<file path="src/rtl/spi_cfg_tx_pkg.sv">
// Shared frame layout and FSM states for the 60-bit config shift link (transmitter and receiver).
package spi_cfg_tx_pkg;

  localparam int FRAME_W = 60;

  localparam int ADSR_W       = 8;
  localparam int OSC_W        = 12;
  localparam int FILT_W       = 8;
  localparam int ADSR_AI_OFS  = 0;
  localparam int ADSR_DI_OFS  = 8;
  localparam int ADSR_S_OFS   = 16;
  localparam int ADSR_RI_OFS  = 24;
  localparam int OSC_OFS      = 32;
  localparam int FILT_A_OFS   = 44;
  localparam int FILT_B_OFS   = 52;

  // Declaration order places filter_b at the MSB end so the struct matches the offsets above.
  typedef struct packed {
    logic [FILT_W-1:0] filter_b;
    logic [FILT_W-1:0] filter_a;
    logic [OSC_W-1:0]  osc_count;
    logic [ADSR_W-1:0] adsr_ri;
    logic [ADSR_W-1:0] adsr_s;
    logic [ADSR_W-1:0] adsr_di;
    logic [ADSR_W-1:0] adsr_ai;
  } cfg_frame_t;

  typedef enum logic [1:0] {
    ST_IDLE  = 2'd0,
    ST_SHIFT = 2'd1,
    ST_GAP   = 2'd2
  } state_t;

  function automatic cfg_frame_t pack_cfg(
    input logic [ADSR_W-1:0] ai,
    input logic [ADSR_W-1:0] di,
    input logic [ADSR_W-1:0] s,
    input logic [ADSR_W-1:0] ri,
    input logic [OSC_W-1:0]  osc,
    input logic [FILT_W-1:0] fa,
    input logic [FILT_W-1:0] fb
  );
    cfg_frame_t f;
    f.filter_b  = fb;
    f.filter_a  = fa;
    f.osc_count = osc;
    f.adsr_ri   = ri;
    f.adsr_s    = s;
    f.adsr_di   = di;
    f.adsr_ai   = ai;
    return f;
  endfunction

endpackage

</file>
<file path="src/rtl/spi_cfg_tx.sv">
// Config link initiator: packs one parameter set and shifts it out MSB first on nss/mosi; SPI_CFG_TX_AUTOLOAD_EN sends DEFAULT_CFG after reset.
// Latency: nss low and first bit on mosi right after the handshake edge, frame is exactly 60 cycles, done one cycle after the last bit.
// Backpressure: cfg_ready only in IDLE; no accept during a frame or the GAP_CYCLES gap, no skid buffer.
module spi_cfg_tx
  import spi_cfg_tx_pkg::*;
#(
  parameter int unsigned        GAP_CYCLES  = 2,
  parameter logic [FRAME_W-1:0] DEFAULT_CFG = '0
) (
  input  logic              clk,
  input  logic              arst,
  input  logic              cfg_valid,
  output logic              cfg_ready,
  input  logic [ADSR_W-1:0] adsr_ai,
  input  logic [ADSR_W-1:0] adsr_di,
  input  logic [ADSR_W-1:0] adsr_s,
  input  logic [ADSR_W-1:0] adsr_ri,
  input  logic [OSC_W-1:0]  osc_count,
  input  logic [FILT_W-1:0] filter_a,
  input  logic [FILT_W-1:0] filter_b,
  output logic              nss,
  output logic              mosi,
  output logic              busy,
  output logic              done
);

`ifdef SPI_CFG_TX_AUTOLOAD_EN
  localparam logic PEND_RST = 1'b1;
`else
  localparam logic PEND_RST = 1'b0;
`endif

  localparam logic [3:0] GAP_LOAD = 4'(GAP_CYCLES - 1);
  localparam logic [5:0] BIT_LOAD = 6'(FRAME_W - 1);

  state_t             state_q, state_d;
  logic [FRAME_W-1:0] sr_q, sr_d;
  logic [5:0]         bit_q, bit_d;
  logic [3:0]         gap_q, gap_d;
  logic               pend_q, pend_d;
  logic               nss_d, mosi_d, busy_d, ready_d, done_d;
  cfg_frame_t         frame_in;

  assign frame_in = pack_cfg(adsr_ai, adsr_di, adsr_s, adsr_ri, osc_count, filter_a, filter_b);

  always_ff @(posedge clk or posedge arst) begin
    if (arst) begin
      state_q   <= ST_IDLE;
      sr_q      <= '0;
      bit_q     <= '0;
      gap_q     <= '0;
      pend_q    <= PEND_RST;
      nss       <= 1'b1;
      mosi      <= 1'b0;
      busy      <= 1'b0;
      cfg_ready <= ~PEND_RST;
      done      <= 1'b0;
    end else begin
      state_q   <= state_d;
      sr_q      <= sr_d;
      bit_q     <= bit_d;
      gap_q     <= gap_d;
      pend_q    <= pend_d;
      nss       <= nss_d;
      mosi      <= mosi_d;
      busy      <= busy_d;
      cfg_ready <= ready_d;
      done      <= done_d;
    end
  end

  always_comb begin
    state_d = state_q;
    sr_d    = sr_q;
    bit_d   = bit_q;
    gap_d   = gap_q;
    pend_d  = pend_q;
    done_d  = 1'b0;

    unique case (state_q)
      ST_IDLE: begin
        // A pending autoload frame takes priority over (and blocks) any handshake.
        if (pend_q) begin
          sr_d    = DEFAULT_CFG;
          bit_d   = BIT_LOAD;
          pend_d  = 1'b0;
          state_d = ST_SHIFT;
        end else if (cfg_valid && cfg_ready) begin
          sr_d    = frame_in;
          bit_d   = BIT_LOAD;
          state_d = ST_SHIFT;
        end
      end
      ST_SHIFT: begin
        sr_d = {sr_q[FRAME_W-2:0], 1'b0};
        if (bit_q == 6'd0) begin
          state_d = ST_GAP;
          gap_d   = GAP_LOAD;
          done_d  = 1'b1;
        end else begin
          bit_d = bit_q - 6'd1;
        end
      end
      ST_GAP: begin
        if (gap_q == 4'd0) begin
          state_d = ST_IDLE;
        end else begin
          gap_d = gap_q - 4'd1;
        end
      end
      default: state_d = ST_IDLE;
    endcase

    // Outputs are decoded from next state so every port comes straight from a flop.
    nss_d   = (state_d != ST_SHIFT);
    mosi_d  = (state_d == ST_SHIFT) ? sr_d[FRAME_W-1] : 1'b0;
    busy_d  = (state_d != ST_IDLE);
    ready_d = (state_d == ST_IDLE) && !pend_d;
  end

endmodule
</file>
<file path="config.mk">
export PLATFORM = ihp-sg13g2
export DESIGN_NAME = spi_cfg_tx
export DESIGN_NICKNAME = d
export VERILOG_FILES = /design/src/rtl/spi_cfg_tx_pkg.sv /design/src/rtl/spi_cfg_tx.sv
export SDC_FILE = /design/constraint.sdc
export NUM_CORES = 1
export LEC_CHECK = 0
export ABC_AREA = 1
export CORE_MARGIN = 18
export CORE_UTILIZATION = 61
export CTS_CLUSTER_SIZE = 7
export DETAILED_ROUTE_END_ITERATION = 16
export DONT_BUFFER_PORTS = 1
export PLACE_DENSITY = 0.81
export SETUP_SLACK_MARGIN = 0.05
export SYNTH_ARGS = -nofsm -noshare
export SYNTH_HDL_FRONTEND = slang
export SYNTH_SLANG_ARGS = --single-unit
</file>
<file path="constraint.sdc">
create_clock -name clk -period 2.8 [get_ports clk]
set_clock_uncertainty 0.1 [all_clocks]
set_input_delay 0.56 -clock clk [delete_from_list [all_inputs] [get_ports clk]]
set_output_delay 0.56 -clock clk [all_outputs]
set_load 0.02 [all_outputs]
</file>
==> results of run 1 <==
## sequential cells by signal, indices dropped and copies added (netlist names)
register,cells
bit_q,6
nss,1
done,1
state_q,2
busy,1
mosi,1
gap_q,4
pend_q,1
cfg_ready,1
sr_q,59
## area by class of cell
cell class / instances / share of cell area (%)
Inverter: 43 / 3.446
Clock buffer: 17 / 5.771
Sequential cell: 77 / 55.54
Clock inverter: 3 / 0.2404
Multi-Input combinational cell: 244 / 30.80
Timing Repair Buffer: 39 / 4.194
## layout by cell type, fill, tap and decap left out
cell and n:
buf_2 1, nor2_1 8, nand3_1 39, nand2_2 2, nor2_2 3, nand2_1 109
xor2_1 1, nand2b_1 2, a22oi_1 30, buf_4 1, o21ai_1 32, buf_8 16
a21oi_1 5, nand4_1 2, a21oi_2 1, inv_1 46, nor3_1 3, dfrbpq_1 77
buf_1 38, nor4_1 1, nor2b_1 4, xnor2_1 2
## power by group
group / internal (mW) / switching (mW)
clock network: 0.434 / 0.280
registers: 1.98 / 0.134
logic: 0.215 / 0.345
## worst paths after layout
check,start,end,slack (ns),cells after the start
worst max-delay path,state_q[0],sr_q[40],1.15,7
worst min register to register,sr_q[0],sr_q[0],0.20,2
worst min-delay path,sr_q[0],sr_q[0],0.20,2
min in group asynchronous,arst,sr_q[5],0.42,1
worst max register to register,state_q[0],sr_q[40],1.15,7
max in group asynchronous,arst,sr_q[29],1.51,4
## critical path, cell delays in order, from the launching register on
cell and delay, ns:
dfrbpq_1 0.24, inv_1 0.09, nor2_1 0.27, buf_1 0.24
buf_1 0.19, buf_1 0.19, a22oi_1 0.11, o21ai_1 0.07
## per-stage QoR
stage / worst slack, ns / area (um2)
CTS: 1.161 / 6791
global placement: 0.9816 / 6383
global route: 1.031 / 6791
finish: 1.148 / 6791
detailed placement: 0.9080 / 6383
floorplan: 0.5943 / 6263
## cell families after synthesis
| kind of cell | after synthesis | synth area share [%] |
|---|---|---|
| DFF | 77 | 60.24 |
| AOI/OAI and AO/OA | 68 | 10.79 |
| xor gates and xnor gates | 3 | 0.6954 |
| buffers and inverters | 63 | 6.374 |
| and+or+nand+nor | 173 | 21.90 |
## layer usage
metal | routed length [um] | vias up | part of all wire [%] | global-route usage, %
Metal1 | - | 1392 | - | -
Metal2 | 6039 | 1223 | 55 | 22.87
Metal3 | 4523 | 56 | 42 | 11.33
Metal4 | 319 | 0 | 2.9 | 0
Metal5 | 0 | - | 0 | 0
## Yosys cell counts
cell type	instances	share of area [%]
a21oi_1	5	0.72
nor2b_1	4	0.58
nand4_1	2	0.35
inv_1	43	3.7
o21ai_1	32	4.6
a22oi_1	30	5.2
nor4_1	1	0.17
nand2_1	109	13
nand2_2	2	0.35
a21oi_2	1	0.23
xnor2_1	2	0.46
nor2_2	3	0.52
nand2b_1	2	0.29
buf_1	9	1.0
xor2_1	1	0.23
nand3_1	39	5.6
nor3_1	3	0.43
dfrbpq_1	77	60
nor2_1	8	0.93
buf_2	11	1.6
==> summary.txt, run 1 <==
status: finished, violations left
violations in the final reports: max-fanout violations
layout cell share with drive strength beyond 1: 5.674%
Antenna Violating Nets Remaining: 0
global-route wire length before repair: 17.15 mm
Distinct cells, synth: 20
Gates resized, CTS repair: 0
Static Leak: 235.3 nW
Max Cap Violations: 0
count of nets after finishing: 485
post-layout min period: 1.652 ns
HPWL after detailed placement: 8.373 mm
flop and latch count out of synthesis: 77
clock network latency to the later pin of the worst-skew pair: 0.33 ns
cts bufs inserted: 17
maximum achievable frequency: 605.1 MHz
Core Rows: 26
share of the clock period used by the worst path: 59.02%
sequential standard cell area: 3772 um2
total vias in the final route: 2671
total power divided by cell area: 498.9 nW/um2
footprint of the multi-input gates: 2092 um2
number of global-route vias before repair: 2603
Core Util, Final: 68.55%
Req. time, crit path: 2.89 ns
Layout fillers: 465
CTS tree: built
worst hold-check path type: reg -> reg
Post-CTS Hold Buffers: 0
Worst setup SP type: register
Port Buffer Count: 0
antenna diode count: 0
tap cells: 0
total standard cell area after synthesis: 6263 um2
Final Hold Viols: 0
Hold Worst Slack: 0.2002 ns
normalized max-slew margin: 86.59%
cells after synthesis: 384
CP Max Fanout: 8
post-CTS repair timing setup buffer count: 0
total global routing overflow: 0
Die Y-Extent: 137.3 um
maximum root-to-sink buffer count: 2
number of nets in the synthesized netlist: 447
Data arrival, critical path: 1.74 ns
drt first pass iters: 4
transition at the pin with the smallest max-transition slack: 0.3363 ns
Worst Setup Path Type: reg -> reg
post-synthesis sequential area ratio: 60.24%
maximum vdd ir drop: 12.49 mV
kind of capture point of the worst setup path: register
Mapped Avg Cell Area: 16.31 um2
root cell of the clock tree: buf_4
Syn. warnings: 1
width of the chip: 137.3 um
number of antenna violations at the first check in global routing: 0
Die ar.: 18860 um2
Detailed Route Iter0 Violations: 224
largest net degree at the start of global routing: 17
CTS sink cnt: 77
count of final max-slew check failures: 0
total power draw: 3.389 mW
RD Place Congestion: 0.5057
accumulated negative setup slack: 0 ns
average wire length per cell after detail routing: 25.73 um
DRC violation count after routing: 0
GRT Overall Usage: 8.172%
max-fanout violation count: 1
cell total after placement: 403
Ports: 68
RSZ-0062 raised after global routing: false
non-filler instance count after layout: 423
htree depth: 4
final setup violating endpoints: 0
clock transition at the registers of the reported paths: 0.03 ns
Routed WL: 10.88 mm
starting density of the core: 63.22%
core area: 9907 um2
via/cell ratio: 6.314
synthesis-to-layout area growth: 8.430%
Power figures use the tool's default switching activity.
==> inputs of run 2 (changes only) <==
==> constraint.sdc (replaced) <==
create_clock -name clk -period 1.65 [get_ports clk]
set_clock_uncertainty 0.1 [all_clocks]
set_input_delay 0.33 -clock clk [delete_from_list [all_inputs] [get_ports clk]]
set_output_delay 0.33 -clock clk [all_outputs]
set_load 0.02 [all_outputs]
==> summary.txt, run 2 (synthesis gave the netlist of run 1 again) <==
violations in the final reports: max-fanout violations (unchanged)
Req. time, crit path: 1.74 ns (was 2.89 ns)
Worst Setup Path Type: reg -> reg (unchanged)
RD Place Congestion: 0.4959 (was 0.5057)
RSZ-0062 raised after global routing: false (unchanged)
Post-CTS Hold Buffers: 1 (was 0)
status: finished, violations left (unchanged)
Layout fillers: 465 (unchanged)
cts bufs inserted: 17 (unchanged)
registers with the most flip-flops: sr_q (59), bit_q (6), gap_q (4) (unchanged)
total power draw: 5.773 mW (was 3.389 mW)
cell depth of the worst setup path: 7 (unchanged)
Die ar.: 18860 um2 (unchanged)
Gates resized, CTS repair: 0 (unchanged)
largest net degree at the start of global routing: 17 (unchanged)
number of antenna violations at the first check in global routing: 0 (unchanged)
commonest non-fill, non-tap cell in the layout: nand2_1 (unchanged)
Detailed Route Iter0 Violations: 190 (was 224)
average wire length per cell after detail routing: 24.82 um (was 25.73 um)
core area: 9907 um2 (unchanged)
CTS tree: built (unchanged)
Antenna Violating Nets Remaining: 0 (unchanged)
kind of cell adding the most delay to the critical path: buffers and inverters (unchanged)
count of nets after finishing: 507 (was 485)
Data arrival, critical path: 1.45 ns (was 1.74 ns)
Buffers & Inverters on Critical Path: 3 (was 4)
post-layout min period: 1.357 ns (was 1.652 ns)
maximum achievable frequency: 736.8 MHz (was 605.1 MHz)
starting density of the core: 63.22% (unchanged)
share of the clock period used by the worst path: 82.26% (was 59.02%)
number of global-route vias before repair: 2738 (was 2603)
accumulated negative setup slack: 0 ns (unchanged)
Die Y-Extent: 137.3 um (unchanged)
CP Max Fanout: 8 (unchanged)
width of the chip: 137.3 um (unchanged)
HPWL after detailed placement: 8.533 mm (was 8.373 mm)
CTS sink cnt: 77 (unchanged)
setup slack of the worst register-to-register path: 0.29 ns (was 1.15 ns)
largest stage delay on the critical path: 0.21 ns (was 0.27 ns)
Core Rows: 26 (unchanged)
post-CTS repair timing setup buffer count: 0 (unchanged)
maximum root-to-sink buffer count: 2 (unchanged)
endpoint of the worst register-to-register path: sr_q[40] (unchanged)
total vias in the final route: 2759 (was 2671)
register ranked first by flip-flop count: sr_q (unchanged)
Crit path top cell by count: buf_1 (unchanged)
Place WS: 0.2448 ns (was 0.9080 ns)
launch point of the worst path: cfg_ready (was state_q[0])
total global routing overflow: 0 (unchanged)
global-route wire length before repair: 16.89 mm (was 17.15 mm)
Ports: 68 (unchanged)
most used cells in the layout excluding fill and tap cells: nand2_1 (109), dfrbpq_1 (77), buf_1 (48), inv_1 (45), nand3_1 (39) (was nand2_1 (109), dfrbpq_1 (77), inv_1 (46), nand3_1 (39), buf_1 (38))
DRC violation count after routing: 0 (unchanged)
synthesis-to-layout area growth: 12.63% (was 8.430%)
via/cell ratio: 6.200 (was 6.314)
area after detailed placement: 6467 um2 (was 6383 um2)
worst hold-check path type: in -> reg (was reg -> reg)
Routed WL: 11.05 mm (was 10.88 mm)
total power divided by cell area: 818.4 nW/um2 (was 498.9 nW/um2)
Final Cell Area: 7054 um2 (was 6791 um2)
maximum vdd ir drop: 8.785 mV (was 12.49 mV)
tap cells: 0 (unchanged)
htree depth: 4 (unchanged)
GRT Overall Usage: 8.061% (was 8.172%)
crit path to: sr_q[40] (unchanged)
transition at the pin with the smallest max-transition slack: 0.2970 ns (was 0.3363 ns)
depth of the most critical reg-to-reg path: 7 (unchanged)
drt first pass iters: 4 (unchanged)
Static Leak: 219.6 nW (was 235.3 nW)
max FFs per register: 59 (unchanged)
Worst setup SP type: register (unchanged)
root cell of the clock tree: buf_4 (unchanged)
cells along the critical path: inv_1, nand2_1, nor4_1, buf_1, buf_1, a22oi_1, o21ai_1 (was inv_1, nor2_1, buf_1, buf_1, buf_1, a22oi_1, o21ai_1)
critical register-to-register path startpoint: cfg_ready (was state_q[0])
kind of capture point of the worst setup path: register (unchanged)
normalized max-slew margin: 88.16% (was 86.59%)
cell with the largest stage delay on the worst path: buf_1 (was nor2_1)
worst path setup slack after routing: 0.2927 ns (was 1.148 ns)
Max Cap Violations: 0 (unchanged)
clock network latency to the later pin of the worst-skew pair: 0.33 ns (about the same)
Final Hold Viols: 0 (unchanged)
count of final max-slew check failures: 0 (unchanged)
final setup violating endpoints: 0 (unchanged)
antenna diode count: 0 (unchanged)
Port Buffer Count: 0 (unchanged)
layout cell share with drive strength beyond 1: 5.843% (was 5.674%)
max-fanout violation count: 1 (unchanged)
clock transition at the registers of the reported paths: 0.03 ns (about the same)
==> run 2: cell count changes in the layout (fill, tap and decap cells not counted) <==
| cell | previous run | this run |
|---|---|---|
| inv_2 | 0 | 1 |
| inv_1 | 46 | 45 |
| buf_1 | 38 | 48 |
| dlygate4sd3_1 | 0 | 11 |
| buf_2 | 1 | 2 |
==> run 2: per-layer routing <==
metal | vias up | wire, um | GRT usage, % | part of all wire, %
Metal5 | - | 9 | 0 | 0.081
Metal4 | 4 | 234 | 0 | 2.1
Metal3 | 56 | 4667 | 12.22 | 42
Metal2 | 1258 | 6136 | 21.18 | 56
Metal1 | 1441 | - | - | -
==> run 2: stage by stage <==
stage / utilization (%) / cells / hold slack (ns)
after global routing: 71.21 / 445 / 0.002272
after global placement: 65.27 / 414 / 0.1905
final: 71.21 / 445 / 0.01898
after CTS: 69.56 / 435 / 0.002224
after floorplan: - / 384 / 0.1765
after detailed placement: 65.27 / 414 / 0.1920
==> run 2: how the worst min path moves through the flow <==
stage           startpoint  endpoint  slack, ns  cells past startpoint
5_1_grt         adsr_di[2]  sr_q[10]      0.002                      2
3_5_place_dp      sr_q[57]  sr_q[57]       0.19                      2
4_1_cts         adsr_ri[3]  sr_q[27]      0.002                      2
2_1_floorplan      sr_q[0]   sr_q[0]       0.18                      2
6_report       filter_b[6]  sr_q[58]       0.02                      2
3_3_place_gp      sr_q[57]  sr_q[57]       0.19                      2
==> run 2: final cells by class <==
| cell class | instances | area [um2] | area share [%] |
|---|---|---|---|
| Clock inverter | 3 | 16.33 | 0.2315 |
| Clock buffer | 17 | 391.9 | 5.556 |
| Sequential cell | 77 | 3772 | 53.47 |
| Inverter | 43 | 235.9 | 3.344 |
| Multi-Input combinational cell | 244 | 2092 | 29.66 |
| Timing Repair Buffer | 61 | 546.1 | 7.742 |
==> run 2: power by group <==
part | total [mW] | internal [mW] | switching [mW]
logic | 0.996 | 0.396 | 0.600
clock network | 1.19 | 0.735 | 0.459
registers | 3.58 | 3.36 | 0.222
==> inputs of run 3 (changes only) <==
==> constraint.sdc (replaced) <==
create_clock -name clk -period 1.35 [get_ports clk]
set_clock_uncertainty 0.1 [all_clocks]
set_input_delay 0.27 -clock clk [delete_from_list [all_inputs] [get_ports clk]]
set_output_delay 0.27 -clock clk [all_outputs]
set_load 0.02 [all_outputs]
==> summary.txt, run 3 (synthesis gave the netlist of run 1 again) <==
largest net degree at the start of global routing: 17 (unchanged)
Crit path top cell by count: nand2_1 (was buf_1)
Data arrival, critical path: 1.31 ns (was 1.45 ns)
share of the clock period used by the worst path: 89.01% (was 82.26%)
average wire length per cell after detail routing: 25.52 um (was 24.82 um)
antenna diode count: 0 (unchanged)
global-route wire length before repair: 19.69 mm (was 16.89 mm)
Die ar.: 18860 um2 (unchanged)
HPWL after detailed placement: 8.520 mm (was 8.533 mm)
RSZ-0062 raised after global routing: true (was false)
commonest non-fill, non-tap cell in the layout: nand2_1 (unchanged)
Final Hold Viols: 0 (unchanged)
worst hold-check path type: in -> reg (unchanged)
RD Place Congestion: 0.5041 (was 0.4959)
final setup violating endpoints: 0 (unchanged)
Layout fillers: 361 (was 465)
cts bufs inserted: 17 (unchanged)
DRC violation count after routing: 0 (unchanged)
clock transition at the registers of the reported paths: 0.03 ns (about the same)
Die Y-Extent: 137.3 um (unchanged)
layout cell share with drive strength beyond 1: 9.073% (was 5.843%)
Worst setup SP type: register (unchanged)
Antenna Violating Nets Remaining: 0 (unchanged)
normalized max-slew margin: 87.25% (was 88.16%)
register ranked first by flip-flop count: sr_q (unchanged)
CP Max Fanout: 5 (was 8)
number of global-route vias before repair: 3028 (was 2738)
drt first pass iters: 6 (was 4)
count of nets after finishing: 558 (was 507)
count of final max-slew check failures: 0 (unchanged)
kind of capture point of the worst setup path: register (unchanged)
Max Cap Violations: 0 (unchanged)
most used cells in the layout excluding fill and tap cells: nand2_1 (109), dfrbpq_1 (77), dlygate4sd3_1 (58), inv_1 (45), nand3_1 (39) (was nand2_1 (109), dfrbpq_1 (77), buf_1 (48), inv_1 (45), nand3_1 (39))
violations in the final reports: max-fanout violations (unchanged)
starting density of the core: 63.22% (unchanged)
Port Buffer Count: 0 (unchanged)
largest stage delay on the critical path: 0.21 ns (about the same)
depth of the most critical reg-to-reg path: 8 (was 7)
total vias in the final route: 3040 (was 2759)
Seq pwr share: 60.9% (was 62.1%)
width of the chip: 137.3 um (unchanged)
CTS tree: built (unchanged)
cells along the critical path: nor2_2, nand4_1, buf_2, nor2_1, nand2_1, nand2_2, nand2_1, nand2_1 (was inv_1, nand2_1, nor4_1, buf_1, buf_1, a22oi_1, o21ai_1)
CTS sink cnt: 77 (unchanged)
startpoint of the most critical hold path: filter_b[0] (was filter_b[6])
Ports: 68 (unchanged)
design internal power: 5.586 mW (was 4.493 mW)
number of antenna violations at the first check in global routing: 0 (unchanged)
GRT Overall Usage: 9.239% (was 8.061%)
total global routing overflow: 0 (unchanged)
cell with the largest stage delay on the worst path: dfrbpq_1 (was buf_1)
maximum achievable frequency: 832.2 MHz (was 736.8 MHz)
tap cells: 0 (unchanged)
transition at the pin with the smallest max-transition slack: 0.3196 ns (was 0.2970 ns)
Routed WL: 12.66 mm (was 11.05 mm)
combinational cell fraction of total power: 18.9% (was 17.2%)
Place WS: 0.05191 ns (was 0.2448 ns)
Static Leak: 195.2 nW (was 219.6 nW)
synthesis-to-layout area growth: 26.36% (was 12.63%)
accumulated negative setup slack: 0 ns (unchanged)
htree depth: 4 (unchanged)
root cell of the clock tree: buf_4 (unchanged)
post-layout min period: 1.202 ns (was 1.357 ns)
core area: 9907 um2 (unchanged)
Req. time, crit path: 1.46 ns (was 1.74 ns)
critical register-to-register path startpoint: bit_q[0] (was cfg_ready)
max-fanout violation count: 1 (unchanged)
worst path setup slack after routing: 0.1484 ns (was 0.2927 ns)
setup slack of the worst register-to-register path: 0.15 ns (was 0.29 ns)
proportion of total power due to net switching: 22.50% (was 22.18%)
maximum vdd ir drop: 12.80 mV (was 8.785 mV)
Net Switching: 1.622 mW (was 1.280 mW)
registers with the most flip-flops: sr_q (59), bit_q (6), gap_q (4) (unchanged)
endpoint of the worst register-to-register path: gap_q[2] (was sr_q[40])
maximum root-to-sink buffer count: 2 (unchanged)
instance count along the most critical hold path: 2 (unchanged)
via/cell ratio: 6.129 (was 6.200)
max FFs per register: 59 (unchanged)
status: finished, violations left (unchanged)
Worst Setup Path Type: reg -> reg (unchanged)
Detailed Route Iter0 Violations: 243 (was 190)
Core Rows: 26 (unchanged)
clock network latency to the later pin of the worst-skew pair: 0.33 ns (about the same)
total power divided by cell area: 910.7 nW/um2 (was 818.4 nW/um2)
Core Util, Final: 79.89% (was 71.21%)
WHS Endpoint: sr_q[52] (was sr_q[58])
Clk network pwr share: 20.2% (was 20.7%)
-- run 3: worst max path at each step --
stage                     startpoint  endpoint  slack, ns  depth (start not counted)
after floorplan                 arst  bit_q[0]       0.10                          1
after global placement     cfg_valid  sr_q[25]       0.10                          7
after detailed placement   cfg_valid  sr_q[52]       0.05                          7
after CTS                 state_q[0]  sr_q[52]       0.10                          6
after global routing       cfg_ready  sr_q[58]       0.04                          8
final                       bit_q[0]  gap_q[2]       0.15                          8
-- run 3: area by class of cell --
class / count / area (um2) / share of cell area [%]
repair buffers: 112 / 1406 / 17.77
flip-flops and latches: 77 / 3772 / 47.66
clock buffers: 17 / 391.9 / 4.952
inverters: 43 / 235.9 / 2.980
multi-input cells: 244 / 2092 / 26.43
clock inverters: 3 / 16.33 / 0.2063
-- run 3: worst max-delay path, delay by kind of cell (launching register included) --
kind                   cells  cell delay (ns)
buffers and inverters      1             0.12
flip-flops                 1             0.21
AND/OR/NAND/NOR            7             0.66
-- run 3: power by group through the flow --
stage / clock network [mW] / registers (mW) / logic [mW]
6_report: 1.46 / 4.39 / 1.36
5_1_grt: 1.56 / 4.44 / 1.53
4_1_cts: 1.48 / 4.38 / 1.31
3_5_place_dp: 0 / 4.41 / 1.19
3_3_place_gp: 0 / 4.39 / 1.12
2_1_floorplan: 0 / 4.33 / 0.899
-- run 3: what timing repair did --
item | CTS | global route
hold buffers | 57 | 1
endpoints found under the setup margin | 0 | 41
gates resized for setup | 0 | 10
setup buffers | 0 | 4
endpoints found under the hold margin | 57 | 1
-- run 3: through the flow --
step	hold WS (ns)	total power [mW]	instance area (um2)	std cells
final	0.02620	7.208	7914	496
after global routing	0.005824	7.532	7914	496
after CTS	0.001180	7.174	7849	491
after detailed placement	0.1916	5.601	6510	414
after global placement	0.1889	5.510	6510	414
after floorplan	0.1765	5.230	6265	384
-- run 3: metal layers --
layer	wire length, um	vias to the layer above	track usage [%]	part of all wire, %
Metal1	-	1548	-	-
Metal2	7269	1366	26.17	57
Metal3	4777	120	12.58	38
Metal4	581	6	0	4.6
Metal5	31	-	0	0.24
